## src/rtl/rf_write_arbiter_pkg.sv

```systemverilog
// Shared types for the register-file write arbiter: write record, arbiter
// state encoding and default widths.
package rf_write_arbiter_pkg;

    localparam int unsigned DW_DEF = 8;
    localparam int unsigned AW_DEF = 3;

    typedef struct packed {
        logic [AW_DEF-1:0] dst;
        logic [DW_DEF-1:0] data;
    } rf_wr_t;

    typedef enum logic [1:0] {
        NORMAL,
        FORCE_EXT,
        DRAIN
    } arb_state_e;

endpackage

```

## src/rtl/rf_write_arbiter_skid_fifo.sv

```systemverilog
// Two-entry FIFO holding Write Back writes displaced by a forced external grant.
// An enqueue into a full FIFO is accepted only when a dequeue frees a slot.
module rf_write_arbiter_skid_fifo
    import rf_write_arbiter_pkg::*;
#(
    parameter type T = rf_wr_t
) (
    input  logic       clk,
    input  logic       rst_n,
    input  logic       enq_i,
    input  T           din_i,
    input  logic       deq_i,
    output T           head_o,
    output logic [1:0] count_o,
    output logic       full_o
);

    T           mem_q [2];
    logic       rd_ptr_q, rd_ptr_d;
    logic [1:0] count_q, count_d;
    logic       wr_ptr;
    logic       enq_ok;
    logic       deq_ok;

    assign full_o  = (count_q == 2'd2);
    assign enq_ok  = enq_i && (!full_o || deq_i);
    assign deq_ok  = deq_i && (count_q != 2'd0);
    // With two slots the free slot is the head itself when empty or full.
    assign wr_ptr  = rd_ptr_q ^ count_q[0];
    assign head_o  = mem_q[rd_ptr_q];
    assign count_o = count_q;

    always_comb begin
        rd_ptr_d = rd_ptr_q ^ deq_ok;
        count_d  = count_q + {1'b0, enq_ok} - {1'b0, deq_ok};
    end

    always_ff @(posedge clk or negedge rst_n) begin
        if (!rst_n) begin
            rd_ptr_q <= 1'b0;
            count_q  <= 2'd0;
        end else begin
            rd_ptr_q <= rd_ptr_d;
            count_q  <= count_d;
        end
    end

    always_ff @(posedge clk) begin
        if (enq_ok) begin
            mem_q[wr_ptr] <= din_i;
        end
    end

endmodule

```

## src/rtl/rf_write_arbiter.sv

```systemverilog
// Arbitrates the single register-file write port between Write Back (never
// refused) and an external valid/ready requester with a bounded grant wait.
module rf_write_arbiter
    import rf_write_arbiter_pkg::*;
#(
    parameter int unsigned DW           = DW_DEF,
    parameter int unsigned AW           = AW_DEF,
    parameter int unsigned STARVE_LIMIT = 4
) (
    input  logic          clk,
    input  logic          rst_n,
    input  logic          wb_wr_en,
    input  logic [AW-1:0] wb_dst,
    input  logic [DW-1:0] wb_data,
    input  logic          ext_valid,
    input  logic [AW-1:0] ext_dst,
    input  logic [DW-1:0] ext_data,
    output logic          ext_ready,
    output logic          rf_wr_en,
    output logic [AW-1:0] rf_dst,
    output logic [DW-1:0] rf_data,
    output logic          stall_req,
    output logic          err_overflow
);

    localparam int unsigned SW = (STARVE_LIMIT > 1) ? $clog2(STARVE_LIMIT) : 1;
    localparam logic [SW-1:0] LIMIT_M1 = SW'(STARVE_LIMIT - 1);

    typedef struct packed {
        logic [AW-1:0] dst;
        logic [DW-1:0] data;
    } wr_t;

    arb_state_e    state_q, state_d;
    logic [SW-1:0] starve_q, starve_d;
    logic          rf_wr_en_q, rf_wr_en_d;
    wr_t           rf_q, rf_d;
    logic          ovf_q, ovf_d;

    wr_t           wb_req, ext_req;
    wr_t           fifo_head;
    logic [1:0]    fifo_count;
    logic          fifo_full;
    logic          fifo_enq;
    logic          sel_buf, sel_wb, sel_ext;
    logic          enq_drop;
    logic [1:0]    count_next;
    logic          hit;

    assign wb_req  = '{dst: wb_dst, data: wb_data};
    assign ext_req = '{dst: ext_dst, data: ext_data};
    // Saturating counter: reaching LIMIT-1 means the next ungranted cycle forces.
    assign hit     = (starve_q == LIMIT_M1);

    rf_write_arbiter_skid_fifo #(
        .T (wr_t)
    ) u_fifo (
        .clk     (clk),
        .rst_n   (rst_n),
        .enq_i   (fifo_enq),
        .din_i   (wb_req),
        .deq_i   (sel_buf),
        .head_o  (fifo_head),
        .count_o (fifo_count),
        .full_o  (fifo_full)
    );

    always_comb begin
        sel_buf    = 1'b0;
        sel_wb     = 1'b0;
        sel_ext    = 1'b0;
        fifo_enq   = 1'b0;
        starve_d   = starve_q;
        state_d    = state_q;
        rf_wr_en_d = 1'b0;
        rf_d       = rf_q;
        ovf_d      = ovf_q;

        if (state_q == FORCE_EXT && ext_valid) begin
            sel_ext  = 1'b1;
            fifo_enq = wb_wr_en;
        end else if (fifo_count != 2'd0) begin
            sel_buf  = 1'b1;
            fifo_enq = wb_wr_en;
        end else if (wb_wr_en) begin
            sel_wb = 1'b1;
        end else if (ext_valid) begin
            sel_ext = 1'b1;
        end

        enq_drop   = fifo_enq && fifo_full && !sel_buf;
        count_next = fifo_count - {1'b0, sel_buf} + {1'b0, fifo_enq && !enq_drop};

        if (state_q == FORCE_EXT || sel_ext) begin
            starve_d = '0;
        end else if (ext_valid && !hit) begin
            starve_d = starve_q + 1'b1;
        end

        if (state_q != FORCE_EXT && ext_valid && !sel_ext && hit && count_next == 2'd0) begin
            state_d = FORCE_EXT;
        end else if (count_next != 2'd0) begin
            state_d = DRAIN;
        end else begin
            state_d = NORMAL;
        end

        rf_wr_en_d = sel_buf || sel_wb || sel_ext;
        if (sel_buf) begin
            rf_d = fifo_head;
        end else if (sel_wb) begin
            rf_d = wb_req;
        end else if (sel_ext) begin
            rf_d = ext_req;
        end

        if (enq_drop) begin
            ovf_d = 1'b1;
        end
    end

    always_ff @(posedge clk or negedge rst_n) begin
        if (!rst_n) begin
            state_q    <= NORMAL;
            starve_q   <= '0;
            rf_wr_en_q <= 1'b0;
            rf_q       <= '0;
            ovf_q      <= 1'b0;
        end else begin
            state_q    <= state_d;
            starve_q   <= starve_d;
            rf_wr_en_q <= rf_wr_en_d;
            rf_q       <= rf_d;
            ovf_q      <= ovf_d;
        end
    end

    // Combinational outputs are masked during reset so the idle state grants nothing.
    assign ext_ready    = rst_n && sel_ext;
    assign stall_req    = rst_n && ((fifo_count != 2'd0) || (state_q == FORCE_EXT) ||
                                    (state_q != FORCE_EXT && ext_valid && hit));
    assign rf_wr_en     = rf_wr_en_q;
    assign rf_dst       = rf_q.dst;
    assign rf_data      = rf_q.data;
    assign err_overflow = ovf_q;

endmodule

```

## config.mk

```make
export PLATFORM = asap7
export DESIGN_NAME = rf_write_arbiter
export DESIGN_NICKNAME = d
export VERILOG_FILES = /design/src/rtl/rf_write_arbiter_pkg.sv /design/src/rtl/rf_write_arbiter_skid_fifo.sv /design/src/rtl/rf_write_arbiter.sv
export SDC_FILE = /design/constraint.sdc
export NUM_CORES = 1
export LEC_CHECK = 0
export ABC_AREA = 1
export ABC_CLOCK_PERIOD_IN_PS = 200
export BUFFER_PORTS_ARGS = -buffer_cell BUFx4_ASAP7_75t_R
export CAP_MARGIN = 10
export CORE_ASPECT_RATIO = 1.4
export CORE_MARGIN = 3
export CORE_UTILIZATION = 55
export CORNER = BC
export CTS_CLUSTER_DIAMETER = 50
export DETAILED_ROUTE_END_ITERATION = 8
export GPL_TIMING_DRIVEN = 0
export HOLD_SLACK_MARGIN = 15.0
export PLACE_DENSITY = 0.79
export SYNTH_ARGS = -nofsm -noshare
export SYNTH_HDL_FRONTEND = slang
export SYNTH_SLANG_ARGS = --single-unit
```

## constraint.sdc

```tcl
# times in ps, capacitances in fF
create_clock -name clk -period 200 [get_ports clk]
set_input_delay 0 -clock clk [delete_from_list [all_inputs] [get_ports clk]]
set_output_delay 0 -clock clk [all_outputs]
set_load 10 [all_outputs]
```

==> flow_summary.toml, run 1 <==
[timing]
layout_worst_path_cycle_share_pct = 97.1
post-route-min-period_ps = 194
report.final.setup_viol = 0
timing_hold_violations_final = 0
relSlewSlack_pct = 79.7
fin_setup_tns_ps = 0
worst_pin_slew_ps = 64.9
timing.final.max_slew_violations = 0
hold_worst_slack_ps = 15.3
rsz0062_at_grt = "no"
timing.clock.skew_ps = 3.22
max_freq_mhz = 5150

[worst_setup_path]
worstRegToRegCells = 10
critical_path.max_fanout = 10
startpoint_type = "flip-flop"
rr_startpoint = "u_fifo.count_o[1]"
timing.critical_path.slowest_cell_delay_ps = 53
crit_chain = "BUFx3 > BUFx3 > NOR2x2 > NAND2x2 > NAND2x2 > INVx4 > NAND2x2 > BUFx12f > OAI21x1 > BUFx2"
path_class = "reg -> reg"
worst_ep_required_time_ps = 233
cpMaxStageDelayCell = "DFFASRHQNx1_ASAP7_75t_R"
worstPathArrival_ps = 227
end_kind = "flip-flop"
setup.reg_to_reg.worst_slack_ps = 6
critical_path.most_common_cell = "NAND2x2_ASAP7_75t_R"
critical_path.reg2reg.endpoint = "u_fifo.mem_q[1][10]"

[pwr]
peakVddDrop_uv = 11500
cellPowerDensity_nw_per_um2 = 46500
leakagePower_nw = 26.6

[clock_network]
cts-root-to-sink-buffers = 2
clock_buffer_count_from_cts = 5
cts.reportedPaths.clkPinSlew_ps = 27
clk_root_buffer_cell = "BUFx2_ASAP7_75t_R"
clock_tree_from_tritoncts = "done"
worst_skew_pair.late_latency_ps = 40
number_of_levels_the_h_tree_was_split_into = 2
cts_sinks = 42

[layout]
antennaDiodeCount = 0
drive_above_1_share_pct = 43.7
fin_area_um2 = 49.5
syn2layout_area_growth_pct = 38.7
finish.net_count = 445

[worst_hold_path]
hold_class = "in -> reg"
hold_path_end = "rf_data[3]"
min-delay-start = "ext_data[3]"
worst_hold_path.num_cells = 6

[grt]
grt_overall_usage_pct = 4.90
grt_max_degree = 21
grt_overflow = 0
grt_first_pass_wirelength_um = 1270
first_global_vias = 2701

[yosys]
ys_warn_count = 1
post_synth_instance_area_um2 = 35.7
average_instance_area_after_synthesis_um2 = 0.134
yosysTopAreaCellShare_pct = 21.2
ys_top_cells_by_area = "DFFASRHQNx1_ASAP7_75t_R, DFFHQNx1_ASAP7_75t_R, OAI21x1_ASAP7_75t_R, AO21x1_ASAP7_75t_R, NOR2x1_ASAP7_75t_R"
synth_seq_area_share_pct = 39.2
yosys.cell_types.count = 27
post-synth-top-area-cell = "DFFASRHQNx1_ASAP7_75t_R"
post_synth_inst_count = 267
most_common_flop_cell_mapped_by_yosys = "DFFHQNx1_ASAP7_75t_R"
postSynthRegisterBits = 42
postSynth.asyncResetShare_pct = 47.6

[drt]
routed_via_density = 5.57
detailed_route_via_count = 2711
initialDrtViolationCount = 53
routedWlPerCell_um = 1.62
antenna_violating_nets_left = 0
remaining_drc_errors = 0
detail_route.wirelength_um = 787
drt_first_pass_iters = 4

[floorplan]
io_pins = 41
core-area_um2 = 62.0
die-area_um2 = 199
die-height_um = 15.5
initial_core_util_pct = 57.6
rows = 34
die_x_um = 12.8

[placed_design]
globalplace.congestion = 0.547
numPortBuffers = 39
dp.final_hpwl_um = 585
post_place_cell_area_um2 = 42.5

[flow_run]
cap_violations = 0

[outcome]
status = "completed"
## timing repair
item,in CTS,in global routing
pin swaps,0,0
hold buffers,81,3
endpoints found under the hold margin,60,3
resized for setup,0,3
setup endpoints to repair,1,6
setup buffers,2,1
## cell type report
cell class                      count  area (um^2)
Multi-Input combinational cell    161         17.9
Timing Repair Buffer              126         10.4
Fill cell                         306         12.5
Clock inverter                      1       0.0583
Sequential cell                    42         14.0
Tie cell                           20        0.875
Clock buffer                        6        0.437
Inverter                           48         2.29
Buffer                             15         1.63
Tap cell                           68         1.98
## cell usage in the layout (no fill, tap or decap), types with 3 or more instances in the layout
cell,Yosys,routed
BUFx2_ASAP7_75t_R,7,96
INVx1_ASAP7_75t_R,43,43
BUFx4_ASAP7_75t_R,0,39
OAI21x1_ASAP7_75t_R,36,36
AO21x1_ASAP7_75t_R,33,33
NOR2x1_ASAP7_75t_R,29,29
DFFHQNx1_ASAP7_75t_R,22,22
DFFASRHQNx1_ASAP7_75t_R,20,20
TIEHIx1_ASAP7_75t_R,1,20
NAND2x2_ASAP7_75t_R,14,16
NAND2x1_ASAP7_75t_R,18,16
AOI211x1_ASAP7_75t_R,11,11
BUFx3_ASAP7_75t_R,3,7
NOR2x2_ASAP7_75t_R,5,5
INVx2_ASAP7_75t_R,3,4
BUFx6f_ASAP7_75t_R,4,4
XOR2x2_ASAP7_75t_R,3,3
AND3x1_ASAP7_75t_R,3,3
OA21x2_ASAP7_75t_R,3,3
## state kept, by name, summed over array words and instances (netlist names)
signal           count
err_overflow         1
starve_q             2
rf_data              8
u_fifo.rd_ptr_q      1
u_fifo.mem_q        22
state_q              2
u_fifo.count_o       2
rf_wr_en             1
rf_dst               3
## synthesized netlist by cell type, types with 3 or more instances
library cell             instances
AND3x1_ASAP7_75t_R               3
AOI211x1_ASAP7_75t_R            11
INVx2_ASAP7_75t_R                3
DFFHQNx1_ASAP7_75t_R            22
AO21x1_ASAP7_75t_R              33
BUFx3_ASAP7_75t_R                3
OA21x2_ASAP7_75t_R               3
INVx1_ASAP7_75t_R               43
NAND2x2_ASAP7_75t_R             14
BUFx6f_ASAP7_75t_R               4
DFFASRHQNx1_ASAP7_75t_R         20
XOR2x2_ASAP7_75t_R               3
NOR2x2_ASAP7_75t_R               5
NOR2x1_ASAP7_75t_R              29
NAND2x1_ASAP7_75t_R             18
OAI21x1_ASAP7_75t_R             36
BUFx2_ASAP7_75t_R                7
## metrics by stage
step           utilization, %  instances  power (mW)  setup WS [ps]
2_1_floorplan               -        286        1.86           20.5
3_3_place_gp             68.6        393        2.05           8.51
3_5_place_dp             68.6        393        2.07           7.73
4_1_cts                  79.2        483        2.30           2.39
5_1_grt                  79.9        487        2.39       0.000153
6_report                 79.9        487        2.30           5.80
## worst max path at each step
stage                            startpoint             endpoint  slack (ps)  depth (start not counted)
final                     u_fifo.count_o[1]  u_fifo.mem_q[1][10]           6                         10
after global routing      u_fifo.count_o[1]            rf_dst[0]      0.0002                          7
after CTS                        state_q[1]           rf_data[5]           2                          9
after detailed placement  u_fifo.count_o[0]           rf_data[7]           8                          6
after global placement    u_fifo.count_o[0]            rf_dst[1]           9                          6
after floorplan           u_fifo.count_o[0]           rf_data[0]          20                          6
## where the power goes
group	leakage (nW)	switching, mW	internal (mW)
combinational	20.5	0.877	0.625
clock	0.294	0.0998	0.0420
sequential	5.82	0.0693	0.586
## kinds of logic after synthesis
kind of cell,count (synthesis),share of synthesized area (%)
compound gates,85,26.8
simple gates,72,21.2
buf+inv,63,10.9
flops,42,39.2
xor+xnor,4,1.80
other cells,1,0.123
## metal layers
layer  up-vias  wire length, um  track usage [%]
M3         121              417             10.5
M1        1121                -                -
M6           0                0                0
M4          34               59             1.75
M7           -                0                0
M2        1433              259             9.24
M5           2               50             2.13
## worst max-delay path, delay by kind of cell, from the launching register on
family / cells / cell delay [ps]
AO/OA/AOI/OAI: 1 / 10
AND/OR/NAND/NOR: 4 / 47
flip-flops: 1 / 53
buffers and inverters: 5 / 74
(Power assumes the default switching activity.)
==> run 2, diff against run 1 <==
CORE_UTILIZATION = 58   (was 55)
PLACE_DENSITY = 0.82   (was 0.79)
==> flow_summary.toml, run 2 (synthesis results as in run 1) <==
[pwr]
leakagePower_nw = 27.0
cellPowerDensity_nw_per_um2 = 46400
totalPowerFinal_mw = 2.32
peakVddDrop_uv = 11800

[worst_hold_path]
min-delay-start = "wb_data[2]"
hold_path_end = "u_fifo.mem_q[0][2]"
hold_class = "in -> reg"
worst_hold_path.num_cells = 6

[layout]
reg_with_most_ffs = "u_fifo.mem_q"
finish.net_count = 450
fin_area_um2 = 50.0
final_common_cell = "BUFx2_ASAP7_75t_R"
fill_cell_instance_count_of_the_final_layout = 243
antennaDiodeCount = 0
final_cell_count_no_fill = 491
layout.cells.most_common_list = "BUFx2_ASAP7_75t_R, INVx1_ASAP7_75t_R, BUFx4_ASAP7_75t_R"
largest_register_ffs = 22
final_core_utilization_pct = 85.1
drive_above_1_share_pct = 44.2
syn2layout_area_growth_pct = 40.0

[worst_setup_path]
critical_path.reg2reg.endpoint = "rf_data[4]"
path_class = "reg -> reg"
end_kind = "flip-flop"
startpoint_type = "flip-flop"
worstPathArrival_ps = 224
setup.reg_to_reg.worst_slack_ps = 6
worstRegToRegCells = 8
worst_ep_required_time_ps = 230
critical_path.max_fanout = 10
rr_startpoint = "state_q[1]"

[placed_design]
post_place_cell_area_um2 = 42.4
globalplace.congestion = 0.544
numPortBuffers = 39
cell_count_post_placement = 391
dp.final_hpwl_um = 573

[clock_network]
clock_tree_from_tritoncts = "done"
cts.reportedPaths.clkPinSlew_ps = 29
cts_sinks = 42
clk_root_buffer_cell = "BUFx2_ASAP7_75t_R"
number_of_levels_the_h_tree_was_split_into = 2
cts-root-to-sink-buffers = 2
worst_skew_pair.late_latency_ps = 40
clock_buffer_count_from_cts = 5

[timing]
post-route-min-period_ps = 194
relSlewSlack_pct = 79.4
max_freq_mhz = 5150
fin_setup_tns_ps = 0
worst_pin_slew_ps = 66.0
layout_worst_path_cycle_share_pct = 97.1
timing.final.max_slew_violations = 0
report.final.setup_viol = 0
timing.clock.skew_ps = 4.07
timing_hold_violations_final = 0

[floorplan]
die-area_um2 = 193
die-height_um = 15.3
core-area_um2 = 58.7
initial_core_util_pct = 60.8
io_pins = 41
rows = 33
die_x_um = 12.6

[drt]
detail_route.wirelength_um = 812
initialDrtViolationCount = 50
remaining_drc_errors = 0
detailed_route_via_count = 2701
drt_first_pass_iters = 4
routed_via_density = 5.50
antenna_violating_nets_left = 0
routedWlPerCell_um = 1.65

[grt]
grt_overflow = 0
first_global_vias = 2775
grt_first_pass_wirelength_um = 1300
grt_overall_usage_pct = 5.20
grt_max_degree = 21

[outcome]
status = "completed"

[flow_run]
cap_violations = 0
-- run 2: cell types whose count changed in the layout (fill, tap and decap cells not counted) --
cell and change:
INVx3_ASAP7_75t_R +1, BUFx3_ASAP7_75t_R -1, NAND2x1_ASAP7_75t_R +1, NAND2x2_ASAP7_75t_R -1, BUFx5_ASAP7_75t_R +1, INVx2_ASAP7_75t_R -1, BUFx4f_ASAP7_75t_R +1, BUFx2_ASAP7_75t_R +4
BUFx6f_ASAP7_75t_R +1
-- run 2: routing by layer --
layer / wire length (um) / up-vias / GRT usage, %
M1: - / 1132 / -
M2: 259 / 1421 / 9.06
M3: 436 / 114 / 11.7
M4: 58 / 34 / 1.83
M5: 58 / 0 / 2.48
M6: 0 / 0 / 0
M7: 0 / - / 0
-- run 2: cell type report --
type,count,area (um^2),share of cell area (%)
repair buffers,131,10.8,21.6
multi-input cells,161,17.8,35.6
inverters,48,2.29,4.58
plain buffers,15,1.62,3.24
tie cells,20,0.875,1.75
clock buffers,7,0.598,1.20
clock inverters,1,0.0729,0.146
flip-flops and latches,42,14.0,28.0
well taps,66,1.92,3.85
-- run 2: timing repair --
item / 4_1_cts / 5_1_grt
setup endpoints to repair: 1 / 10
hold buffers: 84 / 4
hold endpoints to repair: 60 / 4
setup buffers: 3 / 1
cloned: 0 / 0
resized for setup: 0 / 1
pin swaps: 0 / 2
-- run 2: report_power, final --
| group | internal, mW | switching, mW | total [mW] |
|---|---|---|---|
| clock network | 0.0635 | 0.104 | 0.167 |
| logic | 0.615 | 0.881 | 1.50 |
| registers | 0.586 | 0.0675 | 0.654 |
-- run 2: worst max-delay path by stage --
stage	start	end	slack, ps	cells past startpoint
3_3_place_gp	u_fifo.count_o[0]	rf_data[7]	9	6
5_1_grt	state_q[1]	rf_data[4]	-1	8
2_1_floorplan	u_fifo.count_o[0]	rf_data[0]	20	6
4_1_cts	state_q[1]	rf_data[4]	3	9
6_report	state_q[1]	rf_data[4]	6	8
3_5_place_dp	u_fifo.count_o[0]	rf_dst[0]	7	6
-- run 2: per-stage QoR --
| step | worst slack [ps] | hold slack, ps |
|---|---|---|
| finish | 5.88 | 15.2 |
| floorplan | 20.5 | -16.9 |
| detailed placement | 6.88 | 8.54 |
| CTS | 2.95 | 15.0 |
| global route | -0.986 | 14.8 |
| global placement | 9.46 | 8.92 |
-- run 2: worst max-delay path: stages, from the launching register on --
cell and delay (ps):
DFFASRHQNx1_ASAP7_75t_R 51, BUFx3_ASAP7_75t_R 19, NAND2x2_ASAP7_75t_R 12, NOR2x2_ASAP7_75t_R 13
NOR2x1_ASAP7_75t_R 17, BUFx2_ASAP7_75t_R 33, AOI211x1_ASAP7_75t_R 14, OAI21x1_ASAP7_75t_R 10
BUFx2_ASAP7_75t_R 14
==> run 3, diff against run 2 <==
ABC_CLOCK_PERIOD_IN_PS = 238   (was 200)
CORE_UTILIZATION = 62   (was 58)
PLACE_DENSITY = 0.87   (was 0.82)
clock period = 238 ps   (was 200 ps; I/O delays follow)
==> flow_summary.toml, run 3 (synthesis results as in run 1) <==
[timing]
report.final.setup_viol = 0
timing.final.max_slew_violations = 0
timing.clock.skew_ps = 4.14
post-route-min-period_ps = 223
max_freq_mhz = 4480
layout_worst_path_cycle_share_pct = 93.9
worst_pin_slew_ps = 64.0
relSlewSlack_pct = 80.0
timing_hold_violations_final = 0
rsz0062_at_grt = "no"
fin_setup_tns_ps = 0

[grt]
first_global_vias = 3001
grt_first_pass_wirelength_um = 1460
grt_max_degree = 21
grt_overflow = 0
grt_overall_usage_pct = 6.08

[placed_design]
numPortBuffers = 39
dp.final_hpwl_um = 568
globalplace.congestion = 0.525

[pwr]
power.share.switching_pct = 45.6
power_frac_clock_pct = 6.2
intPower_mw = 1.12
combinationalPowerShare_pct = 66.5
peakVddDrop_uv = 8240
power.sequential.fraction_pct = 27.3
net-switching-power_mw = 0.936
cellPowerDensity_nw_per_um2 = 40700
leakagePower_nw = 27.0

[clock_network]
cts.reportedPaths.clkPinSlew_ps = 31
cts_sinks = 42
clock_buffer_count_from_cts = 5
clock_tree_from_tritoncts = "done"
clk_root_buffer_cell = "BUFx2_ASAP7_75t_R"
cts-root-to-sink-buffers = 2
post_cts_resize_count = 0
number_of_levels_the_h_tree_was_split_into = 2
worst_skew_pair.late_latency_ps = 41

[worst_setup_path]
worstRegToRegCells = 8
crit_chain = "NAND2x2 > INVx1 > NOR2x1 > BUFx2 > AOI211x1 > BUFx2 > OAI21x1 > BUFx2"
critical_path.max_fanout = 10
path_class = "reg -> reg"
end_kind = "flip-flop"
worstPathArrival_ps = 253
worstSetupPathDepth = 8
cpMaxStageDelayCell = "DFFASRHQNx1_ASAP7_75t_R"
worst_ep_required_time_ps = 267
startpoint_type = "flip-flop"
timing.critical_path.buf_inv = 4
critPathTopFamily = "buffers and inverters"
critical_path.most_common_cell = "BUFx2_ASAP7_75t_R"
timing.critical_path.slowest_cell_delay_ps = 63

[layout]
final_common_cell = "BUFx2_ASAP7_75t_R"
layout.cells.most_common_list = "BUFx2_ASAP7_75t_R, INVx1_ASAP7_75t_R, BUFx4_ASAP7_75t_R"
drive_above_1_share_pct = 45.3
syn2layout_area_growth_pct = 41.1
finish.net_count = 460
final_core_utilization_pct = 91.5
fill_cell_instance_count_of_the_final_layout = 170
reg_with_most_ffs = "u_fifo.mem_q"
antennaDiodeCount = 0
largest_register_ffs = 22

[worst_hold_path]
hold_class = "in -> reg"
worst_hold_path.num_cells = 6

[floorplan]
core-area_um2 = 55.1
die_x_um = 12.4
die-area_um2 = 186
io_pins = 41
rows = 32
die-height_um = 15.0
initial_core_util_pct = 64.8

[drt]
initialDrtViolationCount = 99
detailed_route_via_count = 2905
remaining_drc_errors = 0
drt_first_pass_iters = 3
antenna_violating_nets_left = 0
detail_route.wirelength_um = 908
routed_via_density = 5.82
routedWlPerCell_um = 1.82

[flow_run]
cap_violations = 0

[outcome]
status = "completed"
-- run 3: stage by stage --
stage                     total power, mW  area (um^2)  hold slack (ps)  setup WS, ps  cells
after CTS                            2.02         50.3             15.1          21.5    498
after global routing                 2.11         50.4             15.6          9.15    499
after floorplan                      1.56         36.5            -16.9          58.5    286
after detailed placement             1.73         42.4             9.00          46.5    389
after global placement               1.72         42.4             8.93          46.9    389
final                                2.05         50.4             15.6          14.6    499
-- run 3: worst register-to-register path: stages, from the launching register on --
cell,delay (ps)
DFFASRHQNx1_ASAP7_75t_R,63
NAND2x2_ASAP7_75t_R,25
INVx1_ASAP7_75t_R,16
NOR2x1_ASAP7_75t_R,19
BUFx2_ASAP7_75t_R,34
AOI211x1_ASAP7_75t_R,16
BUFx2_ASAP7_75t_R,18
OAI21x1_ASAP7_75t_R,8
BUFx2_ASAP7_75t_R,14
-- run 3: repair_timing --
action | in CTS | in global routing
hold buffers | 101 | 1
endpoints found under the hold margin | 60 | 2
setup endpoints to repair | 0 | 0
setup buffers | 0 | 0
-- run 3: layer usage --
layer,wire (um),up-vias,global-route usage (%),share of wire [%]
M2,260,1533,10.5,29
M6,0,0,0,0
M5,58,0,2.71,6.4
M3,508,188,14.2,56
M4,81,32,1.71,8.9
M7,0,-,0,0
M1,-,1152,-,-
-- run 3: final cells by class --
| class | count | area, um^2 | share of cell area, % |
|---|---|---|---|
| Buffer | 15 | 1.62 | 3.21 |
| Clock buffer | 5 | 0.365 | 0.724 |
| Clock inverter | 3 | 0.204 | 0.405 |
| Inverter | 48 | 2.29 | 4.54 |
| Multi-Input combinational cell | 161 | 17.7 | 35.2 |
| Sequential cell | 42 | 14.0 | 27.8 |
| Tap cell | 64 | 1.87 | 3.70 |
| Tie cell | 20 | 0.875 | 1.74 |
| Timing Repair Buffer | 141 | 11.4 | 22.7 |
-- run 3: power by group through the flow --
stage | clock network, mW | registers [mW] | logic [mW]
4_1_cts | 0.126 | 0.557 | 1.34
2_1_floorplan | 0 | 0.562 | 0.998
3_5_place_dp | 0 | 0.568 | 1.17
5_1_grt | 0.134 | 0.566 | 1.41
3_3_place_gp | 0 | 0.566 | 1.16
6_report | 0.128 | 0.560 | 1.36
-- run 3: final timing paths --
| kind | from | end | slack, ps |
|---|---|---|---|
| setup / recovery | u_fifo.count_o[0] | rf_data[6] | 15 |
| hold / removal | wb_dst[2] | u_fifo.mem_q[1][10] | 16 |
| setup reg to reg | u_fifo.count_o[0] | rf_data[6] | 15 |
| hold reg to reg | err_overflow | err_overflow | 38 |
| max in group asynchronous | rst_n | rf_wr_en | 204 |
| min in group asynchronous | rst_n | state_q[0] | 16 |
